**src/rtl/rbm_pkg.sv**
```systemverilog
// Shared defaults, FSM state encoding and address-width helper
// for the RBM inference sequencer.
package rbm_pkg;

    localparam int N_VIS_DEF    = 784;
    localparam int N_HID_DEF    = 441;
    localparam int N_CLS_DEF    = 10;
    localparam int W_BITS_DEF   = 12;
    localparam int CNT_BITS_DEF = 8;

    typedef enum logic [2:0] {
        S_IDLE,
        S_HID,
        S_HID_CAP,
        S_CLS,
        S_CLS_CAP,
        S_ITER_END,
        S_DONE
    } rbm_state_t;

    // Never return a zero-width address for single-entry memories
    function automatic int addr_w(input int n);
        return (n > 1) ? $clog2(n) : 1;
    endfunction

    localparam int VIS_AW_DEF = addr_w(N_VIS_DEF);
    localparam int HID_AW_DEF = addr_w(N_HID_DEF + 1);
    localparam int CLS_AW_DEF = addr_w(N_CLS_DEF);

endpackage

```
**src/rtl/rbm_argmax.sv**
```systemverilog
// N-way maximum search over packed spike counters.
// Strict greater-than keeps the lowest index on ties.
module rbm_argmax
    import rbm_pkg::*;
#(
    parameter int N_CLS    = N_CLS_DEF,
    parameter int CNT_BITS = CNT_BITS_DEF,
    parameter int IDX_W    = addr_w(N_CLS)
) (
    input  logic [N_CLS*CNT_BITS-1:0] i_counts,
    output logic [IDX_W-1:0]          o_idx
);

    logic [CNT_BITS-1:0] w_best;

    always_comb begin
        o_idx  = '0;
        w_best = i_counts[CNT_BITS-1:0];
        for (int i = 1; i < N_CLS; i++) begin
            if (i_counts[i*CNT_BITS +: CNT_BITS] > w_best) begin
                w_best = i_counts[i*CNT_BITS +: CNT_BITS];
                o_idx  = IDX_W'(i);
            end
        end
    end

endmodule

```
**src/rtl/rbm_sequencer.sv**
```systemverilog
// Drives hidden and classifier neuron passes through a shared
// neuron core and accumulates classifier spikes per iteration.
module rbm_sequencer
    import rbm_pkg::*;
#(
    parameter int N_VIS    = N_VIS_DEF,
    parameter int N_HID    = N_HID_DEF,
    parameter int N_CLS    = N_CLS_DEF,
    parameter int W_BITS   = W_BITS_DEF,
    parameter int CNT_BITS = CNT_BITS_DEF,
    localparam int VIS_AW  = addr_w(N_VIS),
    localparam int HID_AW  = addr_w(N_HID + 1),
    localparam int CLS_AW  = addr_w(N_CLS)
) (
    input  logic                      i_clock,
    input  logic                      i_reset,
    input  logic                      i_start,
    input  logic [CNT_BITS-1:0]       i_iter_num,
    output logic                      o_busy,
    output logic                      o_done,
    output logic [VIS_AW-1:0]         o_vis_addr,
    input  logic                      i_vis_bit,
    output logic [HID_AW-1:0]         o_hid_addr,
    output logic [CLS_AW-1:0]         o_cls_addr,
    input  logic [W_BITS-1:0]         i_h_value,
    input  logic [W_BITS-1:0]         i_c_value,
    input  logic                      i_sw_bit,
    output logic                      o_core_en_hidden,
    output logic                      o_core_en_classi,
    output logic                      o_core_first,
    output logic                      o_core_pixel,
    output logic [W_BITS-1:0]         o_core_value,
    output logic                      o_core_switch,
    input  logic                      i_core_hidden,
    input  logic                      i_core_spike,
    output logic [N_CLS*CNT_BITS-1:0] o_spike_count,
    output logic [CLS_AW-1:0]         o_class_out
);

    localparam int K_W = addr_w(N_VIS + 1);

    rbm_state_t                r_state;
    logic [K_W-1:0]            r_k;
    logic [HID_AW-1:0]         r_hid;
    logic [CLS_AW-1:0]         r_cls;
    logic [CNT_BITS-1:0]       r_iter;
    logic [CNT_BITS-1:0]       r_iter_num;
    logic [N_HID:0]            r_hbuf;
    logic [N_CLS*CNT_BITS-1:0] r_cnt;
    logic [CLS_AW-1:0]         r_class;
    logic                      r_busy;
    logic                      r_done;

    logic [CLS_AW-1:0]         w_argmax;
    logic [CNT_BITS-1:0]       w_cur_cnt;
    logic [CNT_BITS-1:0]       w_iter_nxt;
    logic                      w_vis_bias;
    logic                      w_cls_bias;

    rbm_argmax #(
        .N_CLS    (N_CLS),
        .CNT_BITS (CNT_BITS),
        .IDX_W    (CLS_AW)
    ) u_argmax (
        .i_counts (r_cnt),
        .o_idx    (w_argmax)
    );

    always_comb begin
        w_cur_cnt  = r_cnt[int'(r_cls)*CNT_BITS +: CNT_BITS];
        w_iter_nxt = r_iter + 1'b1;
        w_vis_bias = (r_k == K_W'(N_VIS));
        w_cls_bias = (r_hid == HID_AW'(N_HID));
    end

    always_ff @(posedge i_clock) begin
        if (i_reset) begin
            r_state    <= S_IDLE;
            r_k        <= '0;
            r_hid      <= '0;
            r_cls      <= '0;
            r_iter     <= '0;
            r_iter_num <= '0;
            r_hbuf     <= '0;
            r_cnt      <= '0;
            r_class    <= '0;
            r_busy     <= 1'b0;
            r_done     <= 1'b0;
        end else begin
            r_done <= 1'b0;
            unique case (r_state)
                S_IDLE: begin
                    if (i_start) begin
                        r_k        <= '0;
                        r_hid      <= '0;
                        r_cls      <= '0;
                        r_iter     <= '0;
                        r_iter_num <= i_iter_num;
                        r_hbuf     <= '0;
                        r_cnt      <= '0;
                        r_class    <= '0;
                        if (i_iter_num == '0) begin
                            r_state <= S_DONE;
                            r_done  <= 1'b1;
                        end else begin
                            r_state <= S_HID;
                            r_busy  <= 1'b1;
                        end
                    end
                end
                S_HID: begin
                    if (w_vis_bias) begin
                        r_k     <= '0;
                        r_state <= S_HID_CAP;
                    end else begin
                        r_k <= r_k + 1'b1;
                    end
                end
                S_HID_CAP: begin
                    r_hbuf[r_hid] <= i_core_hidden;
                    if (r_hid == HID_AW'(N_HID - 1)) begin
                        r_hid   <= '0;
                        r_state <= S_CLS;
                    end else begin
                        r_hid   <= r_hid + 1'b1;
                        r_state <= S_HID;
                    end
                end
                S_CLS: begin
                    if (w_cls_bias) begin
                        r_state <= S_CLS_CAP;
                    end else begin
                        r_hid <= r_hid + 1'b1;
                    end
                end
                S_CLS_CAP: begin
                    // Counters stick at all-ones rather than wrapping
                    if (i_core_spike && (w_cur_cnt != '1)) begin
                        r_cnt[int'(r_cls)*CNT_BITS +: CNT_BITS] <=
                            w_cur_cnt + 1'b1;
                    end
                    r_hid <= '0;
                    if (r_cls == CLS_AW'(N_CLS - 1)) begin
                        r_cls   <= '0;
                        r_state <= S_ITER_END;
                    end else begin
                        r_cls   <= r_cls + 1'b1;
                        r_state <= S_CLS;
                    end
                end
                S_ITER_END: begin
                    r_iter <= w_iter_nxt;
                    if (w_iter_nxt == r_iter_num) begin
                        r_state <= S_DONE;
                        r_done  <= 1'b1;
                        r_busy  <= 1'b0;
                        r_class <= w_argmax;
                    end else begin
                        r_state <= S_HID;
                    end
                end
                S_DONE: begin
                    r_state <= S_IDLE;
                end
                default: begin
                    r_state <= S_IDLE;
                end
            endcase
        end
    end

    always_comb begin
        o_core_en_hidden = (r_state == S_HID) || (r_state == S_HID_CAP);
        o_core_en_classi = (r_state == S_CLS) || (r_state == S_CLS_CAP);
        o_core_switch    = o_core_en_hidden & i_sw_bit;
        o_core_first     = 1'b0;
        o_core_pixel     = 1'b0;
        o_core_value     = '0;
        if (r_state == S_HID) begin
            o_core_first = (r_k == '0);
            o_core_pixel = w_vis_bias ? 1'b1 : i_vis_bit;
            o_core_value = i_h_value;
        end else if (r_state == S_CLS) begin
            o_core_first = (r_hid == '0);
            o_core_pixel = w_cls_bias ? 1'b1 : r_hbuf[r_hid];
            o_core_value = i_c_value;
        end
    end

    assign o_busy        = r_busy;
    assign o_done        = r_done;
    assign o_vis_addr    = r_k[VIS_AW-1:0];
    assign o_hid_addr    = r_hid;
    assign o_cls_addr    = r_cls;
    assign o_spike_count = r_cnt;
    assign o_class_out   = r_class;

endmodule

```
**config.mk**
```make
export PLATFORM = asap7
export DESIGN_NAME = rbm_sequencer
export DESIGN_NICKNAME = d
export VERILOG_FILES = /design/src/rtl/rbm_pkg.sv /design/src/rtl/rbm_argmax.sv /design/src/rtl/rbm_sequencer.sv
export SDC_FILE = /design/constraint.sdc
export NUM_CORES = 2
export LEC_CHECK = 0
export BUFFER_PORTS_ARGS = -buffer_cell BUFx4_ASAP7_75t_R
export CAP_MARGIN = 15
export CORE_AREA = 1 1 32.5 32.7
export CORNER = WC
export CTS_CLUSTER_SIZE = 24
export DETAILED_ROUTE_END_ITERATION = 8
export DIE_AREA = 0 0 33.5 33.7
export HOLD_SLACK_MARGIN = 6.0
export PLACE_DENSITY = 0.77
export SYNTH_ARGS = -nofsm -noshare
export SYNTH_HDL_FRONTEND = slang
export SYNTH_SLANG_ARGS = --single-unit
export TNS_END_PERCENT = 50
```
**constraint.sdc**
```tcl
# times in ps, capacitances in fF
create_clock -name i_clock -period 3130 [get_ports i_clock]
set_clock_uncertainty 15 [all_clocks]
set_input_delay 313 -clock i_clock [delete_from_list [all_inputs] [get_ports i_clock]]
set_output_delay 313 -clock i_clock [all_outputs]
set_load 1 [all_outputs]
```
* After elaboration in Yosys (flattened, before gate mapping)
Index checks and enable logic that the tools add are counted.
** Word-level totals
- Register bits after elaboration :: 570
- Latch bits :: 0
- Bits in writable memories :: 0
- Bits in read-only memories :: 0
- Input port bits :: 39
- Output and inout bits :: 126
- Memories kept :: 0
** Operators by class
- $add $sub $neg :: 6
- Multiply operators :: 0
- Div/mod/pow operators :: 0
- Magnitude comparators :: 11
- Eq/ne operators :: 18
- Shift-type cells :: 3
- Muxes and demuxes :: 66
- Bitwise operators :: 1
- Reduce and logical (&&, ||, !) cells :: 23
** Operator list (count)
- one-hot mux 442 bit (2 select lines) :: 1
- bitwise mux 442 bit :: 1
- 2-to-1 mux 442 bit :: 1
- 2-to-1 mux 80 bit :: 2
- one-hot mux 80 bit (2 select lines) :: 1
- bitwise mux 80 bit :: 1
- variable shift 8 x 33 -> 80 bit, first input constant :: 1
- indexed part select 8 x 33 -> 80 bit :: 1
- indexed part select 80 x 8 -> 8 bit :: 1
- greater-than comparator 8 bit :: 9
- 2-to-1 mux 8 bit :: 9
- one-hot mux 9 bit (4 select lines) :: 1
- negation 7 -> 33 bit :: 1
- 2-to-1 mux 3 bit :: 10
- 2-to-1 mux 9 bit :: 3
- 2-to-1 mux 12 bit :: 2
- 2-to-1 mux 10 bit :: 2
- 2-to-1 mux 4 bit :: 5
- one-hot mux 10 bit (2 select lines) :: 1
- == test 9 bit, second input constant :: 2
- one-hot mux 3 bit (6 select lines) :: 1
- adder 8 x 1 -> 8 bit, second input constant :: 2
- one-hot mux 4 bit (2 select lines) :: 2
- one-hot mux 8 bit (2 select lines) :: 1
- other kinds (30) :: 67

* Logic depth before layout (Yosys ltp)
- Depth after elaboration :: 20
- Mapped depth :: 56
- Depth with buffers taken out :: 40

* Hierarchy
Synthesis repeated with hierarchy kept, for this count alone.
** Second synthesis, totals
- Cells, all modules :: 5170
- Area, all modules :: 592.910 um^2
** Modules (own cells, without submodules)
- rbm_sequencer :: times used 1, cells an instance 4384, area an instance 507.807 um^2, seq. area each 166.212 um^2
- rbm_argmax :: times used 1, cells an instance 786, area an instance 85.103 um^2, seq. area each 0.000 um^2

* Worst setup path before layout
Ideal clock, no wire load.
- Kind :: register to register
- Start :: reg r_cnt[2], in the netlist o_spike_count[2]
- End :: reg r_class[0], in the netlist o_class_out[0]
- Library setup time :: 27.3 ps
- Arrival time :: 2467.7 ps
- Data required time :: 3087.7 ps
- Slack :: 620.0 ps
- Stages on the path, launching flop included :: 49
- Period minus slack after synthesis :: 2510.0 ps
- Cells stage by stage :: DFFHQNx1 -> XNOR2x2 -> OA211x2 -> OA21x2 -> OA21x2 -> BUFx6f -> OA211x2 -> AO221x1 -> OR3x1 -> OR5x1 -> AO21x1 -> BUFx3 -> AO22x1 -> OA211x2 -> OR4x1 -> NAND3x2 -> AND4x2 -> OR3x1 -> (+13 left out) -> AO22x2 -> AND2x2 -> OA21x2 -> AOI211x1 -> NAND2x1 -> BUFx6f -> AND2x2 -> OR3x1 -> AO211x2 -> BUFx6f -> OA211x2 -> AOI21x1 -> XNOR2x2 -> OR5x1 -> AO21x1 -> AOI22x1 -> OA211x2 -> BUFx3
** On the way
- Cells in the longest elaborated chain, start to end :: 20
** Ends and longest elaborated chain
- start: declaration :: line rbm_sequencer.sv:49 : logic [N_CLS*CNT_BITS-1:0] r_cnt;
- start signal: indexed assignment :: line rbm_sequencer.sv:139 : r_cnt[int'(r_cls)*CNT_BITS +: CNT_BITS] <=
- greater-than comparator 8 bit :: line rbm_argmax.sv:20 : if (i_counts[i*CNT_BITS +: CNT_BITS] > w_best) begin
- 2-to-1 mux 8 bit :: line rbm_argmax.sv:20
- greater-than comparator 8 bit :: line rbm_argmax.sv:20
- 2-to-1 mux 8 bit :: line rbm_argmax.sv:20
- greater-than comparator 8 bit :: line rbm_argmax.sv:20
- 2-to-1 mux 8 bit :: line rbm_argmax.sv:20
- greater-than comparator 8 bit :: line rbm_argmax.sv:20
- 2-to-1 mux 8 bit :: line rbm_argmax.sv:20
- (+4 left out)
- greater-than comparator 8 bit :: line rbm_argmax.sv:20
- 2-to-1 mux 8 bit :: line rbm_argmax.sv:20
- greater-than comparator 8 bit :: line rbm_argmax.sv:20
- 2-to-1 mux 8 bit :: line rbm_argmax.sv:20
- greater-than comparator 8 bit :: line rbm_argmax.sv:20
- 2-to-1 mux 4 bit * :: line rbm_argmax.sv:20
- 2-to-1 mux 4 bit * :: line rbm_sequencer.sv:153 : if (w_iter_nxt == r_iter_num) begin
- one-hot mux 4 bit (2 select lines) * :: line rbm_sequencer.sv:91 : unique case (r_state)
- end signal: assignment :: line rbm_sequencer.sv:157 : r_class <= w_argmax;
- end: declaration :: line rbm_sequencer.sv:50 : logic [CLS_AW-1:0] r_class;
Every way passes the cells marked *; elsewhere a longest branch is shown, timed or not. The select of a mux whose other input is x is not followed.
A chain may end at the register's enable or synchronous reset.

* Worst setup path after layout
- Start :: reg r_cnt[2], in the netlist o_spike_count[2]
- End :: reg r_class[3], in the netlist o_class_out[3]
** On the way
- Cells in the longest elaborated chain, start to end :: 20
** Ends and longest elaborated chain (line)
- greater-than comparator 8 bit :: rbm_argmax.sv:20
- 2-to-1 mux 8 bit * :: rbm_argmax.sv:20
- greater-than comparator 8 bit :: rbm_argmax.sv:20
- 2-to-1 mux 8 bit * :: rbm_argmax.sv:20
- greater-than comparator 8 bit :: rbm_argmax.sv:20
- 2-to-1 mux 8 bit * :: rbm_argmax.sv:20
- greater-than comparator 8 bit :: rbm_argmax.sv:20
- 2-to-1 mux 8 bit * :: rbm_argmax.sv:20
- (+4 left out)
- greater-than comparator 8 bit :: rbm_argmax.sv:20
- 2-to-1 mux 8 bit * :: rbm_argmax.sv:20
- greater-than comparator 8 bit :: rbm_argmax.sv:20
- 2-to-1 mux 8 bit :: rbm_argmax.sv:20
- greater-than comparator 8 bit :: rbm_argmax.sv:20
- 2-to-1 mux 4 bit * :: rbm_argmax.sv:20
- 2-to-1 mux 4 bit * :: rbm_sequencer.sv:153
- one-hot mux 4 bit (2 select lines) * :: rbm_sequencer.sv:91
Marked as above.

==> qor.txt <==
CLOCK TREE
-------------------------------------------------------------------------------------------------
Total number of clock tree sinks ...................................................          570
Worst-path clk slew ................................................................        25 ps
Cell at the root of the clock tree .................................................        BUFx8
Clock tree from TritonCTS ..........................................................         done
Max H-tree Level ...................................................................            2
Skew-Pair Late Insertion Delay .....................................................       137 ps
Clock buffer count from CTS ........................................................           35
Maximum buffer depth of the clock tree .............................................            3

PLACED DESIGN
-------------------------------------------------------------------------------------------------
Final weighted congestion in routability-driven placement ..........................        0.619
Placed wire-length estimate after detailed placement ...............................     10600 µm
Port bufs ..........................................................................          164

FLOORPLANNING
-------------------------------------------------------------------------------------------------
Die span in y ......................................................................      33.7 µm
Die Area ...........................................................................     1130 µm²
Placeable Area .....................................................................      993 µm²
I/O pin count ......................................................................          165
Row Count ..........................................................................          117
Initial Util .......................................................................        59.6%
Width of the die ...................................................................      33.5 µm

SYNTHESIS
-------------------------------------------------------------------------------------------------
Post-synthesis sequential area ratio ...............................................        28.1%
Dominant cells by area after synthesis ............................................. DFFHQNx1 28%, OA211x2 10%, OA21x2 9.6%, AO21x1 8.6%, BUFx2 6.4%
Cell with the most instances after synthesis .......................................       AO21x1
Net count of the mapped netlist ....................................................         5275
Yosys Warn Count ...................................................................            1
Syn Inst Count .....................................................................         5236
Post-synthesis async set-or-reset flop share .......................................           0%
Top FF cell, synth .................................................................     DFFHQNx1
Leading area contributor after synthesis ...........................................     DFFHQNx1
Commonest cells in the netlist ..................................................... 584 x AO21x1, 570 x DFFHQNx1, 557 x OA21x2
Mapped Area ........................................................................      592 µm²
Synthesis-stage register bit count .................................................          570
Number of distinct library cell variants in the gate-level netlist after synthesis .           47
Post-synthesis area per instance ...................................................    0.113 µm²
Yosys top cell area share ..........................................................        28.1%

LAYOUT
-------------------------------------------------------------------------------------------------
Area growth syn-to-layout ..........................................................        1.08%
Layout Utilization .................................................................        60.2%
Ant. Diodes ........................................................................            0
Filler Cells Inserted ..............................................................         5354
Share of cells above drive strength 1 ..............................................        34.1%
Final net count ....................................................................         4999

TIMING
-------------------------------------------------------------------------------------------------
Number of pins exceeding their max-slew limit in the final report ..................           19
Fmax achieved ......................................................................      332 MHz
Final worst hold slack .............................................................      78.8 ps
Max-Slew Margin vs Limit ...........................................................      -0.172%
Setup-failing EPs final ............................................................            0
Tcrit/Tclk final ...................................................................        96.4%
Transition time at the pin with the least slew margin ..............................       321 ps
Setup repair after global routing missed its margin ................................        false
Post-Route Setup TNS ...............................................................         0 ps
Final worst path period need .......................................................      3016 ps
Hold Vio Cnt, Final ................................................................            0

CRITICAL PATH
-------------------------------------------------------------------------------------------------
Critical path endpoint ............................................................. o_class_out[3]
Worst path slowest cell ............................................................     AOI211x1
Reg2reg start ...................................................................... o_spike_count[2]
Worst Reg2Reg Path Length in Cells .................................................           41
Crit path max fanout ...............................................................           20
Critical R2R Capture ............................................................... o_class_out[3]
Cell mode on critical path .........................................................        OR5x1
Path length in cells of the critical path ..........................................           41
Family of cells with the greatest summed delay on the critical path ................ compound AO/OA/AOI/OAI gates
Number of buffers and inverters on the critical path ...............................            1
CP required ........................................................................      3224 ps
Element type at the critical path start ............................................    flip-flop
Minimum setup slack among reg-to-reg paths .........................................       114 ps
Worst EP arrival ...................................................................      3110 ps
CP peak stage delay ................................................................       150 ps
Crit Path Class ....................................................................   reg -> reg
Launch point of the worst path ..................................................... o_spike_count[2]
Worst setup EP type ................................................................    flip-flop

GLOBAL ROUTING
-------------------------------------------------------------------------------------------------
Remaining global-route overflow ....................................................            0
Pin count of the biggest net entering global routing ...............................          108
Global routing usage summed across all routing layers ..............................        17.5%
Vias in the first global route .....................................................        41500
Wire length of the first global-routing pass .......................................     24900 µm

DRT
-------------------------------------------------------------------------------------------------
Vias ...............................................................................        49800
Final routed wirelength across all metal layers ....................................     17300 µm
Number of vias per cell after detailed routing .....................................         9.44
Length of routed wiring on M2 ......................................................      5640 µm
Iteration count of the initial detailed-routing pass ...............................            5
Average wire length per cell after detail routing ..................................      3.28 µm
Detailed router's first-iteration violation count ..................................         1406
Highest layer used for signal routing ..............................................           M7
M3 routed WL .......................................................................      8100 µm
M4 WL post-DR ......................................................................      3110 µm
Number of nets still failing antenna checks after routing ..........................            0
Number of design rule violations left after detail routing .........................            0

RUN STATUS
-------------------------------------------------------------------------------------------------
Run status ......................................................................... finished with violations
Violated checks .................................................................... max-slew violations

MIN PATH
-------------------------------------------------------------------------------------------------
Class of the most critical hold timing path ........................................   reg -> reg

JOB
-------------------------------------------------------------------------------------------------
Number of maximum-capacitance constraint violations ................................            0

[registers in the layout (all words and copies together) (netlist names)]
| register | count |
|---|---|
| r_state | 3 |
| r_hbuf | 442 |
| o_done | 1 |
| o_spike_count | 80 |
| o_cls_addr | 4 |
| o_hid_addr | 9 |
| o_class_out | 4 |
| o_vis_addr | 10 |
| o_busy | 1 |
| r_iter_num | 8 |
| r_iter | 8 |
[cell type report]
type / instances / area [µm²] / share of cell area (%)
clock buffers: 56 / 14.3 / 2.40
inverters: 433 / 19.1 / 3.20
multi-input cells: 3685 / 366 / 61.1
clock inverters: 7 / 0.846 / 0.141
well taps: 293 / 8.54 / 1.43
repair buffers: 235 / 23.2 / 3.88
flip-flops and latches: 570 / 166 / 27.8
[worst min-delay path by stage]
stage / from / end / cells past startpoint
floorplan: o_class_out[1] / o_class_out[1] / 2
global placement: o_class_out[2] / o_class_out[2] / 2
detailed placement: o_class_out[2] / o_class_out[2] / 2
CTS: o_class_out[2] / o_class_out[2] / 2
global route: o_class_out[2] / o_class_out[2] / 2
finish: o_class_out[2] / o_class_out[2] / 2
[cell families (layout without fill, tap and decap cells)]
group | count (synthesis) | count (layout) | synth area share, %
and+or+nand+nor | 1737 | 1737 | 26.3
AOI/OAI and AO/OA | 1890 | 1890 | 34.0
DFF | 570 | 570 | 28.1
adders and majority gates | 14 | 14 | 0.311
buffers and inverters | 981 | 731 | 10.1
xor gates and xnor gates | 44 | 44 | 1.20
[metal layers]
metal / global-route usage (%) / up-vias
M1: - / 17700
M2: 42.3 / 26600
M3: 33.8 / 5003
M4: 6.52 / 473
M5: 2.60 / 45
M6: 0.0438 / 17
M7: 0.332 / -
[cell usage in the layout, fill, tap and decap left out, drive strengths merged, types with 40 or more instances in the layout]
cell type  Yosys  layout
AO21         584     584
DFFHQN       570     570
OA21         557     557
OA211        511     511
INV          433     439
NAND2        397     397
AND3         361     361
NOR2         355     355
BUF          548     291
OR3          263     263
AND2         172     172
OR2           59      59
AND4          52      52
AOI21         48      48
OAI22         48      48
OR4           41      41
XNOR2         40      40
[metrics by stage]
| step | worst slack [ps] | cell area, µm² | instances |
|---|---|---|---|
| 6_report | 114 | 598 | 5279 |
| 5_1_grt | 26.2 | 598 | 5279 |
| 4_1_cts | 126 | 598 | 5279 |
| 3_5_place_dp | 132 | 583 | 5216 |
| 3_3_place_gp | 164 | 583 | 5216 |
| 2_1_floorplan | 620 | 592 | 5236 |
[worst register-to-register path: cells and delay by family, from the launching register on]
family,cells,stage delay (ps)
simple gates,18,1262
compound gates,20,1387
xor+xnor,2,129
buf+inv,1,87
flops,1,110
[what timing repair did]
action | CTS | global route
endpoints found under the setup margin | 0 | 2
gates resized for setup | 0 | 1
hold buffers | 0 | 0
setup buffers | 0 | 0
Power is left out: the tool's default activity adds up to more than one toggle a clock period on the data nets, which glitch-free logic cannot reach.
